--- src/rtl/program_loader.sv ---
// Boot loader: accepts a framed byte stream (length, hi/lo word pairs, XOR checksum),
// writes the words to instruction memory from address 0 and releases the core on success.
module program_loader #(
  parameter int ADDR_WIDTH     = 8,
  parameter int TIMEOUT_CYCLES = 1000
) (
  input  logic                  CLK_pi,
  input  logic                  RESET_pi,
  input  logic                  start_pi,
  input  logic                  byte_valid_pi,
  input  logic [7:0]            byte_data_pi,
  output logic                  byte_ready_po,
  output logic                  imem_we_po,
  output logic [ADDR_WIDTH-1:0] imem_addr_po,
  output logic [15:0]           imem_data_po,
  output logic                  cpu_reset_po,
  output logic                  load_done_po,
  output logic                  load_error_po,
  output logic [2:0]            dbg_state_po
);

  // Handshake: a byte transfers on a rising edge where byte_valid_pi and byte_ready_po are both 1;
  // byte_ready_po depends only on the current state, never on byte_valid_pi.
  typedef enum logic [2:0] {
    S_IDLE, S_LEN_HI, S_LEN_LO, S_DATA_HI, S_DATA_LO, S_CHECK, S_DONE, S_ERROR
  } state_t;

  localparam int          TW        = $clog2(TIMEOUT_CYCLES + 1);
  localparam logic [16:0] MAX_WORDS = 17'(1) << ADDR_WIDTH;

  state_t                r_state;
  state_t                w_next_state;
  logic [7:0]            r_len_hi;
  logic [15:0]           r_len;
  logic [7:0]            r_hi;
  logic [16:0]           r_word_cnt;
  logic [7:0]            r_chk;
  logic [TW-1:0]         r_timer;
  logic                  r_we;
  logic [ADDR_WIDTH-1:0] r_addr;
  logic [15:0]           r_data;
  logic                  r_cpu_reset;
  logic                  r_done;
  logic                  r_error;

  logic                  w_ready;
  logic                  w_accept;
  logic                  w_start;
  logic [15:0]           w_len;
  logic                  w_len_bad;
  logic [16:0]           w_word_next;
  logic                  w_expired;

  assign w_ready     = (r_state == S_LEN_HI) || (r_state == S_LEN_LO) || (r_state == S_DATA_HI) ||
                       (r_state == S_DATA_LO) || (r_state == S_CHECK);
  assign w_accept    = w_ready && byte_valid_pi;
  assign w_start     = start_pi && ((r_state == S_IDLE) || (r_state == S_DONE) || (r_state == S_ERROR));
  assign w_len       = {r_len_hi, byte_data_pi};
  assign w_len_bad   = (w_len == 16'd0) || ({1'b0, w_len} > MAX_WORDS);
  assign w_word_next = r_word_cnt + 17'd1;
  // An accepted byte on the expiring cycle takes priority over the timeout.
  assign w_expired   = w_ready && !w_accept && (r_timer == TW'(TIMEOUT_CYCLES - 1));

  always_comb begin
    w_next_state = r_state;
    case (r_state)
      S_IDLE, S_DONE, S_ERROR: if (w_start) w_next_state = S_LEN_HI;
      S_LEN_HI:  if (w_accept) w_next_state = S_LEN_LO;
      S_LEN_LO:  if (w_accept) w_next_state = w_len_bad ? S_ERROR : S_DATA_HI;
      S_DATA_HI: if (w_accept) w_next_state = S_DATA_LO;
      S_DATA_LO: if (w_accept) w_next_state = (w_word_next == {1'b0, r_len}) ? S_CHECK : S_DATA_HI;
      S_CHECK:   if (w_accept) w_next_state = (byte_data_pi == r_chk) ? S_DONE : S_ERROR;
      default:   w_next_state = S_IDLE;
    endcase
    if (w_expired) w_next_state = S_ERROR;
  end

  always_ff @(posedge CLK_pi or negedge RESET_pi) begin
    if (!RESET_pi) begin
      r_state     <= S_IDLE;
      r_len_hi    <= '0;
      r_len       <= '0;
      r_hi        <= '0;
      r_word_cnt  <= '0;
      r_chk       <= '0;
      r_timer     <= '0;
      r_we        <= 1'b0;
      r_addr      <= '0;
      r_data      <= '0;
      r_cpu_reset <= 1'b1;
      r_done      <= 1'b0;
      r_error     <= 1'b0;
    end else begin
      r_state <= w_next_state;
      r_we    <= 1'b0;
      if (w_start) begin
        r_chk       <= '0;
        r_word_cnt  <= '0;
        r_timer     <= '0;
        r_cpu_reset <= 1'b1;
        r_done      <= 1'b0;
        r_error     <= 1'b0;
      end else if (w_accept) begin
        r_timer <= '0;
        if (r_state != S_CHECK) r_chk <= r_chk ^ byte_data_pi;
        case (r_state)
          S_LEN_HI:  r_len_hi <= byte_data_pi;
          S_LEN_LO:  r_len    <= w_len;
          S_DATA_HI: r_hi     <= byte_data_pi;
          S_DATA_LO: begin
            r_we       <= 1'b1;
            r_addr     <= r_word_cnt[ADDR_WIDTH-1:0];
            r_data     <= {r_hi, byte_data_pi};
            r_word_cnt <= w_word_next;
          end
          default: ;
        endcase
      end else if (w_ready) begin
        r_timer <= w_expired ? '0 : r_timer + TW'(1);
      end
      if (w_next_state == S_DONE && r_state != S_DONE) begin
        r_done      <= 1'b1;
        r_cpu_reset <= 1'b0;
      end
      if (w_next_state == S_ERROR && r_state != S_ERROR) r_error <= 1'b1;
    end
  end

  assign byte_ready_po = w_ready;
  assign imem_we_po    = r_we;
  assign imem_addr_po  = r_addr;
  assign imem_data_po  = r_data;
  assign cpu_reset_po  = r_cpu_reset;
  assign load_done_po  = r_done;
  assign load_error_po = r_error;
  assign dbg_state_po  = r_state;

endmodule

--- config.mk ---
export PLATFORM = asap7
export DESIGN_NAME = program_loader
export DESIGN_NICKNAME = d
export VERILOG_FILES = /design/src/rtl/program_loader.sv
export SDC_FILE = /design/constraint.sdc
export NUM_CORES = 1
export LEC_CHECK = 0
export ABC_AREA = 1
export BUFFER_PORTS_ARGS = -buffer_cell BUFx2_ASAP7_75t_R
export CAP_MARGIN = 30
export CORE_AREA = 1 1 14.5 20
export CORNER = TC
export CTS_BUF_LIST = BUFx2_ASAP7_75t_R
export DETAILED_ROUTE_END_ITERATION = 12
export DIE_AREA = 0 0 15.5 21
export HOLD_SLACK_MARGIN = 12.0
export PLACE_DENSITY_LB_ADDON = 0.08
export SLEW_MARGIN = 10
export SYNTH_ARGS = -nofsm -noshare
export SYNTH_HDL_FRONTEND = slang
export SYNTH_SLANG_ARGS = --single-unit
export TNS_END_PERCENT = 30
--- constraint.sdc ---
# times in ps, capacitances in fF
create_clock -name CLK_pi -period 720 [get_ports CLK_pi]
set_input_delay 0 -clock CLK_pi [delete_from_list [all_inputs] [get_ports CLK_pi]]
set_output_delay 0 -clock CLK_pi [all_outputs]
set_load 2 [all_outputs]
==> results.tsv, run 1 <==
stage	metric	value	unit
sta	finalSetupTns	0	ps
die	coreArea	254	um^2
global_routing	grt_pass1_vias	5926	
final_layout	fillers	1344	
die	num_rows	70	
synth	syn_inst	640	
worst_setup_path	cp.required	775	ps
min_path	hold_class	input port to flip-flop	
die	die_w	15.5	um
clocking	clockRootBuffer	BUFx2	
route	vias	6084	
final_layout	syn_to_final_growth	17.7	%
place	place_congestion	0.558	
synth	yosysWarnings	1	
synth	synth.largest_area_cell	DFFASRHQNx1	
sta	setup_violations	0	
synth	ys_seq_area_frac	0.428	
clocking	clk_pin_slew	51	ps
synth	synth-async-reset-ratio	1.00	
pwr	ir_drop	1530	uV
place	dp_hpwl	1380	um
synth	synth-main-ff-cell	DFFASRHQNx1	
worst_setup_path	cp-start-kind	flip-flop	
final_layout	nets	839	
die	start_util	0.341	
sta	fin_skew	8.44	ps
global_routing	overflow	0	
final_layout	final_util	0.402	
sta	finalCriticalPeriod	481	ps
route	wl_m2	722	um
final_layout	final_layout_size_suffix_gt1_frac	0.214	
clocking	clockBufferDepth	2	
clocking	cts_sinks	98	
synth	syn_area_per_cell	0.136	um^2
route	remaining_drc_errors	0	
worst_setup_path	cp.arrival	536	ps
route	route.m4.wl	96	um
synth	ys_ff_latch	98	
sta	worstMarginPinSlew	200	ps
route	drt_iter0_markers	52	
global_routing	grt_usage	0.0771	
route	final_antenna_net_count	0	
final_layout	final_cells	972	
run_status	status	complete, no violations	
clocking	numCtsBuffers	9	
global_routing	grt_max_degree	98	
sta	hold_viol	0	
clocking	cts_htree_levels	3	
route	first_pass_iters	4	
sta	finalMaxSlewViolations	0	
clocking	clock_latency	75	ps
worst_setup_path	crit_fanout	12	
die	die-area	326	um^2
clocking	cts_tree	built	
synth	synth.distinct_cells	28	
place	io_buffers	43	
sta	slew-limit-headroom	0.375	
route	via_per_inst	6.26	
die	die_h	21	um
pwr	power.leakage	0.0644	uW
final_layout	diodes	0	
global_routing	grt_pass1_wl	3120	um
synth	yosysTopAreaCellShare	0.428	
sta	fmax	2080	MHz
route	drt_wl_total	1990	um
sta	holdWs	22.0	ps
worst_setup_path	worstSetupPathType	flip-flop to flip-flop	
synth	synth_area	86.7	um^2
clocking	cts_setup_buffers	0	
place	placedCellCount	899	
route	wl_m3	1110	um
worst_setup_path	critPathCaptureType	flip-flop	
flow_run	cap_violations	0	
synth	synth.area.top_cells	DFFASRHQNx1 43%, NOR2x1 9.1%, AO21x1 6.2%	
pwr	finalPower	696	uW
sta	grt_setup_unrepaired	false	
sta	final.period_utilization	0.667	
pwr	p_per_area	6820	nW/um^2
die	ioPinCount	44	
route	wl_per_cell	2.05	um
clocking	cts_hold_buf	56	
-- worst paths after layout --
check	depth (start not counted)	slack (ps)	from	to
worst min register to register	1	56	r_chk[2]	r_chk[2]
worst min-delay path	6	22	byte_data_pi[1]	r_hi[1]
worst max register to register	9	239	dbg_state_po[2]	r_chk[5]
worst max-delay path	9	239	dbg_state_po[2]	r_chk[5]
max in group asynchronous	9	595	RESET_pi	r_timer[1]
min in group asynchronous	9	34	RESET_pi	cpu_reset_po
-- registers in the layout (all words and copies together) (netlist names) --
register and flops:
r_hi 8, dbg_state_po 3, load_done_po 1, r_chk 8, imem_addr_po 8, r_len 16, r_timer 10, imem_data_po 16
r_len_hi 8, load_error_po 1, cpu_reset_po 1, r_word_cnt 17, imem_we_po 1
-- power by group --
group	leakage, uW	internal [uW]	switching (uW)
Combinational	0.0477	158	206
Clock	0.00123	17.1	58.6
Sequential	0.0155	211	45.9
Total	0.0644	386	310
-- stage by stage --
step           area [um^2]  setup slack, ps
2_1_floorplan         91.0              344
3_3_place_gp          96.7              261
3_5_place_dp          96.7              248
4_1_cts                102              241
5_1_grt                102              224
6_report               102              239
-- synthesized netlist by cell type, types with 5 or more instances --
master       instances
INVx1              105
BUFx2               19
NOR2x1              90
OR4x1                5
XNOR2x2              5
XOR2x2              25
OAI21x1             31
DFFASRHQNx1         98
NAND3x1             13
AO21x1              61
AND3x1              39
AND2x2              15
AO32x1              17
NAND2x1             39
NOR3x1              16
AOI21x1             26
NOR2x2               5
OR3x1               12
-- worst max-delay path, cell delays in order, from the launching register on --
cell and delay, ps:
DFFASRHQNx1 89, INVx2 30, NOR2x1 44, OR3x1 65
NOR2x1 59, NOR2x1 33, NOR2x1 55, INVx2 35
OR3x1 39, OAI21x1 10
-- cell usage in the layout, fill, tap and decap left out, types with 16 or more instances in the layout --
cell,n
NOR3x1,16
AND3x1,39
XOR2x2,25
AO21x1,61
NOR2x1,90
TIEHIx1,98
OAI21x1,31
DFFASRHQNx1,98
AOI21x1,26
NAND2x1,39
AO32x1,17
BUFx2,107
INVx1,105
-- logic make-up (layout without fill, tap and decap cells) --
| logic type | Yosys count | after routing | share of synthesized area |
|---|---|---|---|
| other | 1 | 98 | 0.000504 |
| XOR/XNOR | 30 | 30 | 0.0555 |
| flip-flops | 98 | 98 | 0.428 |
| AND/OR/NAND/NOR | 242 | 242 | 0.275 |
| buffers and inverters | 131 | 226 | 0.0756 |
| AO/OA/AOI/OAI | 138 | 138 | 0.165 |
-- layout make-up --
type	count	area [um^2]	area share
Tap cell	140	4.08	0.0400
Inverter	108	4.77	0.0467
Multi-Input combinational cell	410	43.0	0.421
Sequential cell	98	37.1	0.364
Timing Repair Buffer	102	7.64	0.0748
Clock buffer	9	0.656	0.00642
Tie cell	98	4.29	0.0420
Clock inverter	7	0.554	0.00543
-- routing by layer --
layer | track usage | part of all wire | vias up
M4 | 0.0174 | 0.048 | 52
M7 | 0 | 0 | -
M2 | 0.151 | 0.36 | 3499
M5 | 0.0264 | 0.035 | 2
M6 | 0 | 0 | 0
M3 | 0.177 | 0.55 | 193
M1 | - | - | 2338
Note: power is estimated with default switching activity, not from simulation.
==> run 2, diff against run 1 <==
==> constraint.sdc (replaced) <==
# times in ps, capacitances in fF
create_clock -name CLK_pi -period 485 [get_ports CLK_pi]
set_input_delay 0 -clock CLK_pi [delete_from_list [all_inputs] [get_ports CLK_pi]]
set_output_delay 0 -clock CLK_pi [all_outputs]
set_load 2 [all_outputs]
==> results.tsv, run 2 (synthesis gave the netlist of run 1 again) <==
stage	metric	value	unit
final_layout	regMostFlops	r_word_cnt	
place	place_congestion	0.555	
clocking	cts_sinks	98	
clocking	clockBufferDepth	2	
global_routing	grt_pass1_wl	3060	um
worst_setup_path	critPathCaptureType	flip-flop	
clocking	clockRootBuffer	BUFx2	
route	vias	6154	
worst_setup_path	critPathBufInv	0	
worst_setup_path	cp-start-kind	flip-flop	
sta	finalCriticalPeriod	431	ps
pwr	p_per_area	10100	nW/um^2
die	die-area	326	um^2
final_layout	diodes	0	
worst_setup_path	rrSetupSlack	54	ps
worst_setup_path	cp_cell_sequence	NOR2x2 > NAND2x2 > NOR2x2 > AOI21x1 > NOR2x1 > XOR2x2 > NOR2x1 > NAND3x1 > NOR2x1 > OAI21x1 > AOI21x1 > OAI21x1	
final_layout	multiInputGateArea	43.0	um^2
route	wl_per_cell	2.03	um
final_layout	nets	841	
sta	setup_violations	0	
global_routing	grt_max_degree	53	
final_layout	syn_to_final_growth	17.8	%
place	io_buffers	43	
sta	hold_viol	0	
clocking	cts_htree_levels	3	
clocking	clk_pin_slew	49	ps
clocking	cts_tree	built	
global_routing	grt_usage	0.0750	
worst_setup_path	crit_fanout	8	
worst_setup_path	critical_path.top_delay_family	simple AND/OR/NAND/NOR gates	
route	via_per_inst	6.32	
sta	holdWs	12.5	ps
sta	setup_ws	53.8	ps
route	final_antenna_net_count	0	
final_layout	fillers	1323	
worst_setup_path	crit_slowest_cell	DFFASRHQNx1	
place	dp_hpwl	1400	um
route	drt_wl_total	1970	um
place	pre_cts_ws	60.1	ps
clocking	clock_latency	72	ps
sta	final.period_utilization	0.889	
sta	worstMarginPinSlew	247	ps
min_path	hold_class	input port to asynchronous set/reset pin	
route	wl_m2	743	um
sta	fin_skew	7.76	ps
clocking	numCtsBuffers	9	
die	die_h	21	um
final_layout	final_cells	973	
die	coreArea	254	um^2
final_layout	final_common_cell	BUFx2	
worst_setup_path	cp.required	537	ps
die	die_w	15.5	um
clocking	cts_setup_buffers	0	
global_routing	grt_pass1_vias	5791	
place	placedCellCount	904	
final_layout	seq_area	37.1	um^2
global_routing	overflow	0	
final_layout	largest_reg_flops	17	
route	wl_m3	1090	um
die	ioPinCount	44	
sta	slew-limit-headroom	0.229	
route	drt_iter0_markers	114	
worst_setup_path	cp.arrival	484	ps
route	first_pass_iters	4	
die	start_util	0.341	
pwr	power.leakage	0.0648	uW
sta	grt_setup_unrepaired	false	
die	num_rows	70	
worst_setup_path	path_common_cell	NOR2x1	
worst_setup_path	reg2reg_to	load_error_po	
worst_setup_path	rr_startpoint	r_word_cnt[0]	
sta	finalMaxSlewViolations	0	
flow_run	cap_violations	0	
route	route.m4.wl	96	um
pwr	ir_drop	1980	uV
worst_setup_path	worstSetupPathType	flip-flop to flip-flop	
worst_setup_path	reg2reg_depth	12	
final_layout	final_layout_size_suffix_gt1_frac	0.215	
run_status	status	complete, no violations	
sta	finalSetupTns	0	ps
worst_setup_path	critical-path-max-stage-delay	98	ps
route	remaining_drc_errors	0	
sta	fmax	2320	MHz
final_layout	mostFrequentLayoutCells	106 x BUFx2, 105 x INVx1, 98 x DFFASRHQNx1, 98 x TIEHIx1, 90 x NOR2x1	
-- run 2: tightest hold or removal path, stage by stage --
cell	delay (ps)
BUFx2	13
BUFx2	15
BUFx2	16
BUFx2	16
BUFx3	15
BUFx2	18
BUFx6f	33
-- run 2: metrics by stage --
stage	utilization	total power [uW]	area [um^2]
floorplan	-	828	91.0
global placement	0.382	911	97.1
detailed placement	0.382	916	97.1
CTS	0.402	1040	102
global route	0.402	1080	102
finish	0.402	1030	102
-- run 2: timing repair --
action,in CTS,in global routing
hold endpoints to repair,138,0
gates resized for setup,0,0
hold buffers,54,0
-- run 2: layout make-up --
cell class                      count  area share
Tie cell                           98      0.0420
Clock buffer                       10     0.00714
Tap cell                          140      0.0400
Clock inverter                      5     0.00371
Sequential cell                    98       0.364
Multi-Input combinational cell    410       0.421
Timing Repair Buffer              104      0.0759
Inverter                          108      0.0467
-- run 2: report_power, final --
| part | internal [uW] | leakage (uW) | total [uW] | switching, uW |
|---|---|---|---|---|
| Sequential | 313 | 0.0155 | 383 | 69.0 |
| Clock | 25.2 | 0.00109 | 108 | 83.1 |
| Combinational | 238 | 0.0482 | 542 | 304 |
| Total | 576 | 0.0648 | 1030 | 457 |
-- run 2: how the worst max path moves through the flow --
stage,from,end,slack (ps),cells after the start
5_1_grt,r_word_cnt[0],load_error_po,37,12
2_1_floorplan,r_word_cnt[1],cpu_reset_po,109,12
3_3_place_gp,r_word_cnt[0],load_done_po,67,12
4_1_cts,r_word_cnt[0],load_error_po,52,12
3_5_place_dp,r_word_cnt[0],load_error_po,60,12
6_report,r_word_cnt[0],load_error_po,54,12
-- run 2: layer usage --
| metal | part of all wire | up-vias | GRT usage |
|---|---|---|---|
| M7 | 0 | - | 0 |
| M6 | 0 | 0 | 0 |
| M5 | 0.022 | 0 | 0.0197 |
| M4 | 0.049 | 46 | 0.0147 |
| M3 | 0.55 | 260 | 0.171 |
| M2 | 0.38 | 3507 | 0.156 |
| M1 | - | 2341 | - |
==> run 3, diff against run 2 <==
==> constraint.sdc (replaced) <==
# times in ps, capacitances in fF
create_clock -name CLK_pi -period 490 [get_ports CLK_pi]
set_input_delay 0 -clock CLK_pi [delete_from_list [all_inputs] [get_ports CLK_pi]]
set_output_delay 0 -clock CLK_pi [all_outputs]
set_load 2 [all_outputs]
==> results.tsv, run 3 (synthesis gave the netlist of run 1 again) <==
stage	metric	value	unit
final_layout	regMostFlops	r_word_cnt	
die	start_util	0.341	
place	place_congestion	0.550	
worst_setup_path	critical_path.top_delay_family	simple AND/OR/NAND/NOR gates	
route	vias	6048	
route	wl_m2	755	um
min_path	hold_class	input port to flip-flop	
global_routing	overflow	0	
die	die_h	21	um
die	coreArea	254	um^2
die	ioPinCount	44	
global_routing	grt_usage	0.0756	
global_routing	grt_pass1_vias	5879	
die	die_w	15.5	um
clocking	cts_tree	built	
route	route.m4.wl	77	um
die	num_rows	70	
place	io_buffers	43	
sta	finalSetupTns	0	ps
route	drt_wl_total	1970	um
route	remaining_drc_errors	0	
sta	fmax	2320	MHz
sta	setup_violations	0	
sta	final.period_utilization	0.879	
sta	slew-limit-headroom	0.538	
pwr	power.leakage	0.0648	uW
worst_setup_path	worstSetupPathType	flip-flop to flip-flop	
worst_setup_path	cp-start-kind	flip-flop	
pwr	ir_drop	2020	uV
worst_setup_path	crit_slowest_cell	DFFASRHQNx1	
worst_setup_path	cp.required	543	ps
sta	finalMaxSlewViolations	0	
worst_setup_path	critPathBufInv	0	
worst_setup_path	cp_cell_sequence	NOR2x2 > NAND2x2 > NOR2x2 > AOI21x1 > NOR2x1 > XOR2x2 > NOR2x1 > NAND3x1 > NOR2x1 > OAI21x1 > AOI21x1 > AOI21x1	
worst_setup_path	critPathCaptureType	flip-flop	
final_layout	final_common_cell	BUFx2	
worst_setup_path	crit_fanout	8	
run_status	status	complete, no violations	
clocking	clockRootBuffer	BUFx2	
worst_setup_path	cp.arrival	483	ps
clocking	clock_latency	75	ps
route	via_per_inst	6.22	
worst_setup_path	critical-path-max-stage-delay	97	ps
sta	worstMarginPinSlew	148	ps
sta	hold_viol	0	
route	drt_iter0_markers	161	
final_layout	largest_reg_flops	17	
die	die-area	326	um^2
flow_run	cap_violations	0	
clocking	numCtsBuffers	9	
clocking	clockBufferDepth	2	
global_routing	grt_max_degree	41	
global_routing	grt_pass1_wl	3090	um
final_layout	final_layout_size_suffix_gt1_frac	0.214	
route	wl_per_cell	2.02	um
final_layout	final_util	0.402	
sta	finalCriticalPeriod	431	ps
final_layout	diodes	0	
final_layout	mostFrequentLayoutCells	106 x BUFx2, 105 x INVx1, 98 x DFFASRHQNx1, 98 x TIEHIx1, 90 x NOR2x1	
pwr	p_per_area	9990	nW/um^2
route	final_antenna_net_count	0	
clocking	cts_htree_levels	3	
sta	grt_setup_unrepaired	false	
clocking	clk_pin_slew	49	ps
place	dp_hpwl	1400	um
sta	fin_skew	9.42	ps
route	first_pass_iters	3	
clocking	cts_sinks	98	
pwr	finalPower	1020	uW
final_layout	nets	841	
sta	holdWs	20.2	ps
final_layout	syn_to_final_growth	17.8	%
route	wl_m3	1100	um
==> run 3: layout make-up <==
type / instances / area, um^2
Clock buffer: 10 / 0.729
Clock inverter: 4 / 0.365
Fill cell: 1341 / 152
Inverter: 108 / 4.77
Multi-Input combinational cell: 410 / 43.0
Sequential cell: 98 / 37.1
Tap cell: 140 / 4.08
Tie cell: 98 / 4.29
Timing Repair Buffer: 104 / 7.84
==> run 3: final timing paths <==
path	startpoint	to	slack, ps	depth (start not counted)
max	r_word_cnt[0]	cpu_reset_po	59	12
min reg2reg	r_chk[2]	r_chk[2]	55	1
min in group asynchronous	RESET_pi	r_word_cnt[4]	28	8
min	byte_data_pi[0]	r_len_hi[0]	20	6
max reg2reg	r_word_cnt[0]	cpu_reset_po	59	12
max in group asynchronous	RESET_pi	r_hi[1]	351	9
==> run 3: timing repair <==
action | 4_1_cts | 5_1_grt
setup buffers | 0 | 0
hold buffers | 55 | 0
endpoints found under the hold margin | 120 | 0
==> run 3: per-layer routing <==
| metal | up-vias | share of wire | global-route usage |
|---|---|---|---|
| M2 | 3484 | 0.38 | 0.155 |
| M1 | 2340 | - | - |
| M6 | 0 | 0 | 0 |
| M4 | 43 | 0.039 | 0.0153 |
| M5 | 0 | 0.018 | 0.0172 |
| M7 | - | 0 | 0 |
| M3 | 181 | 0.56 | 0.176 |
==> run 3: through the flow <==
stage	instance area [um^2]	cells	setup WS [ps]
2_1_floorplan	91.0	737	114
3_3_place_gp	97.0	903	69.3
3_5_place_dp	97.0	903	63.4
4_1_cts	102	972	55.6
5_1_grt	102	972	42.1
6_report	102	972	59.2
==> run 3: power by group <==
part	internal (uW)	switching, uW
combinational	235	300
sequential	310	67.2
clock	25.3	83.5
total	571	451
==> run 3: worst register-to-register path: stages, from the launching register on <==
cell and delay (ps):
DFFASRHQNx1 97, NOR2x2 46, NAND2x2 44, NOR2x2 36, AOI21x1 28, NOR2x1 19, XOR2x2 37, NOR2x1 12
NAND3x1 23, NOR2x1 20, OAI21x1 21, AOI21x1 14, AOI21x1 13
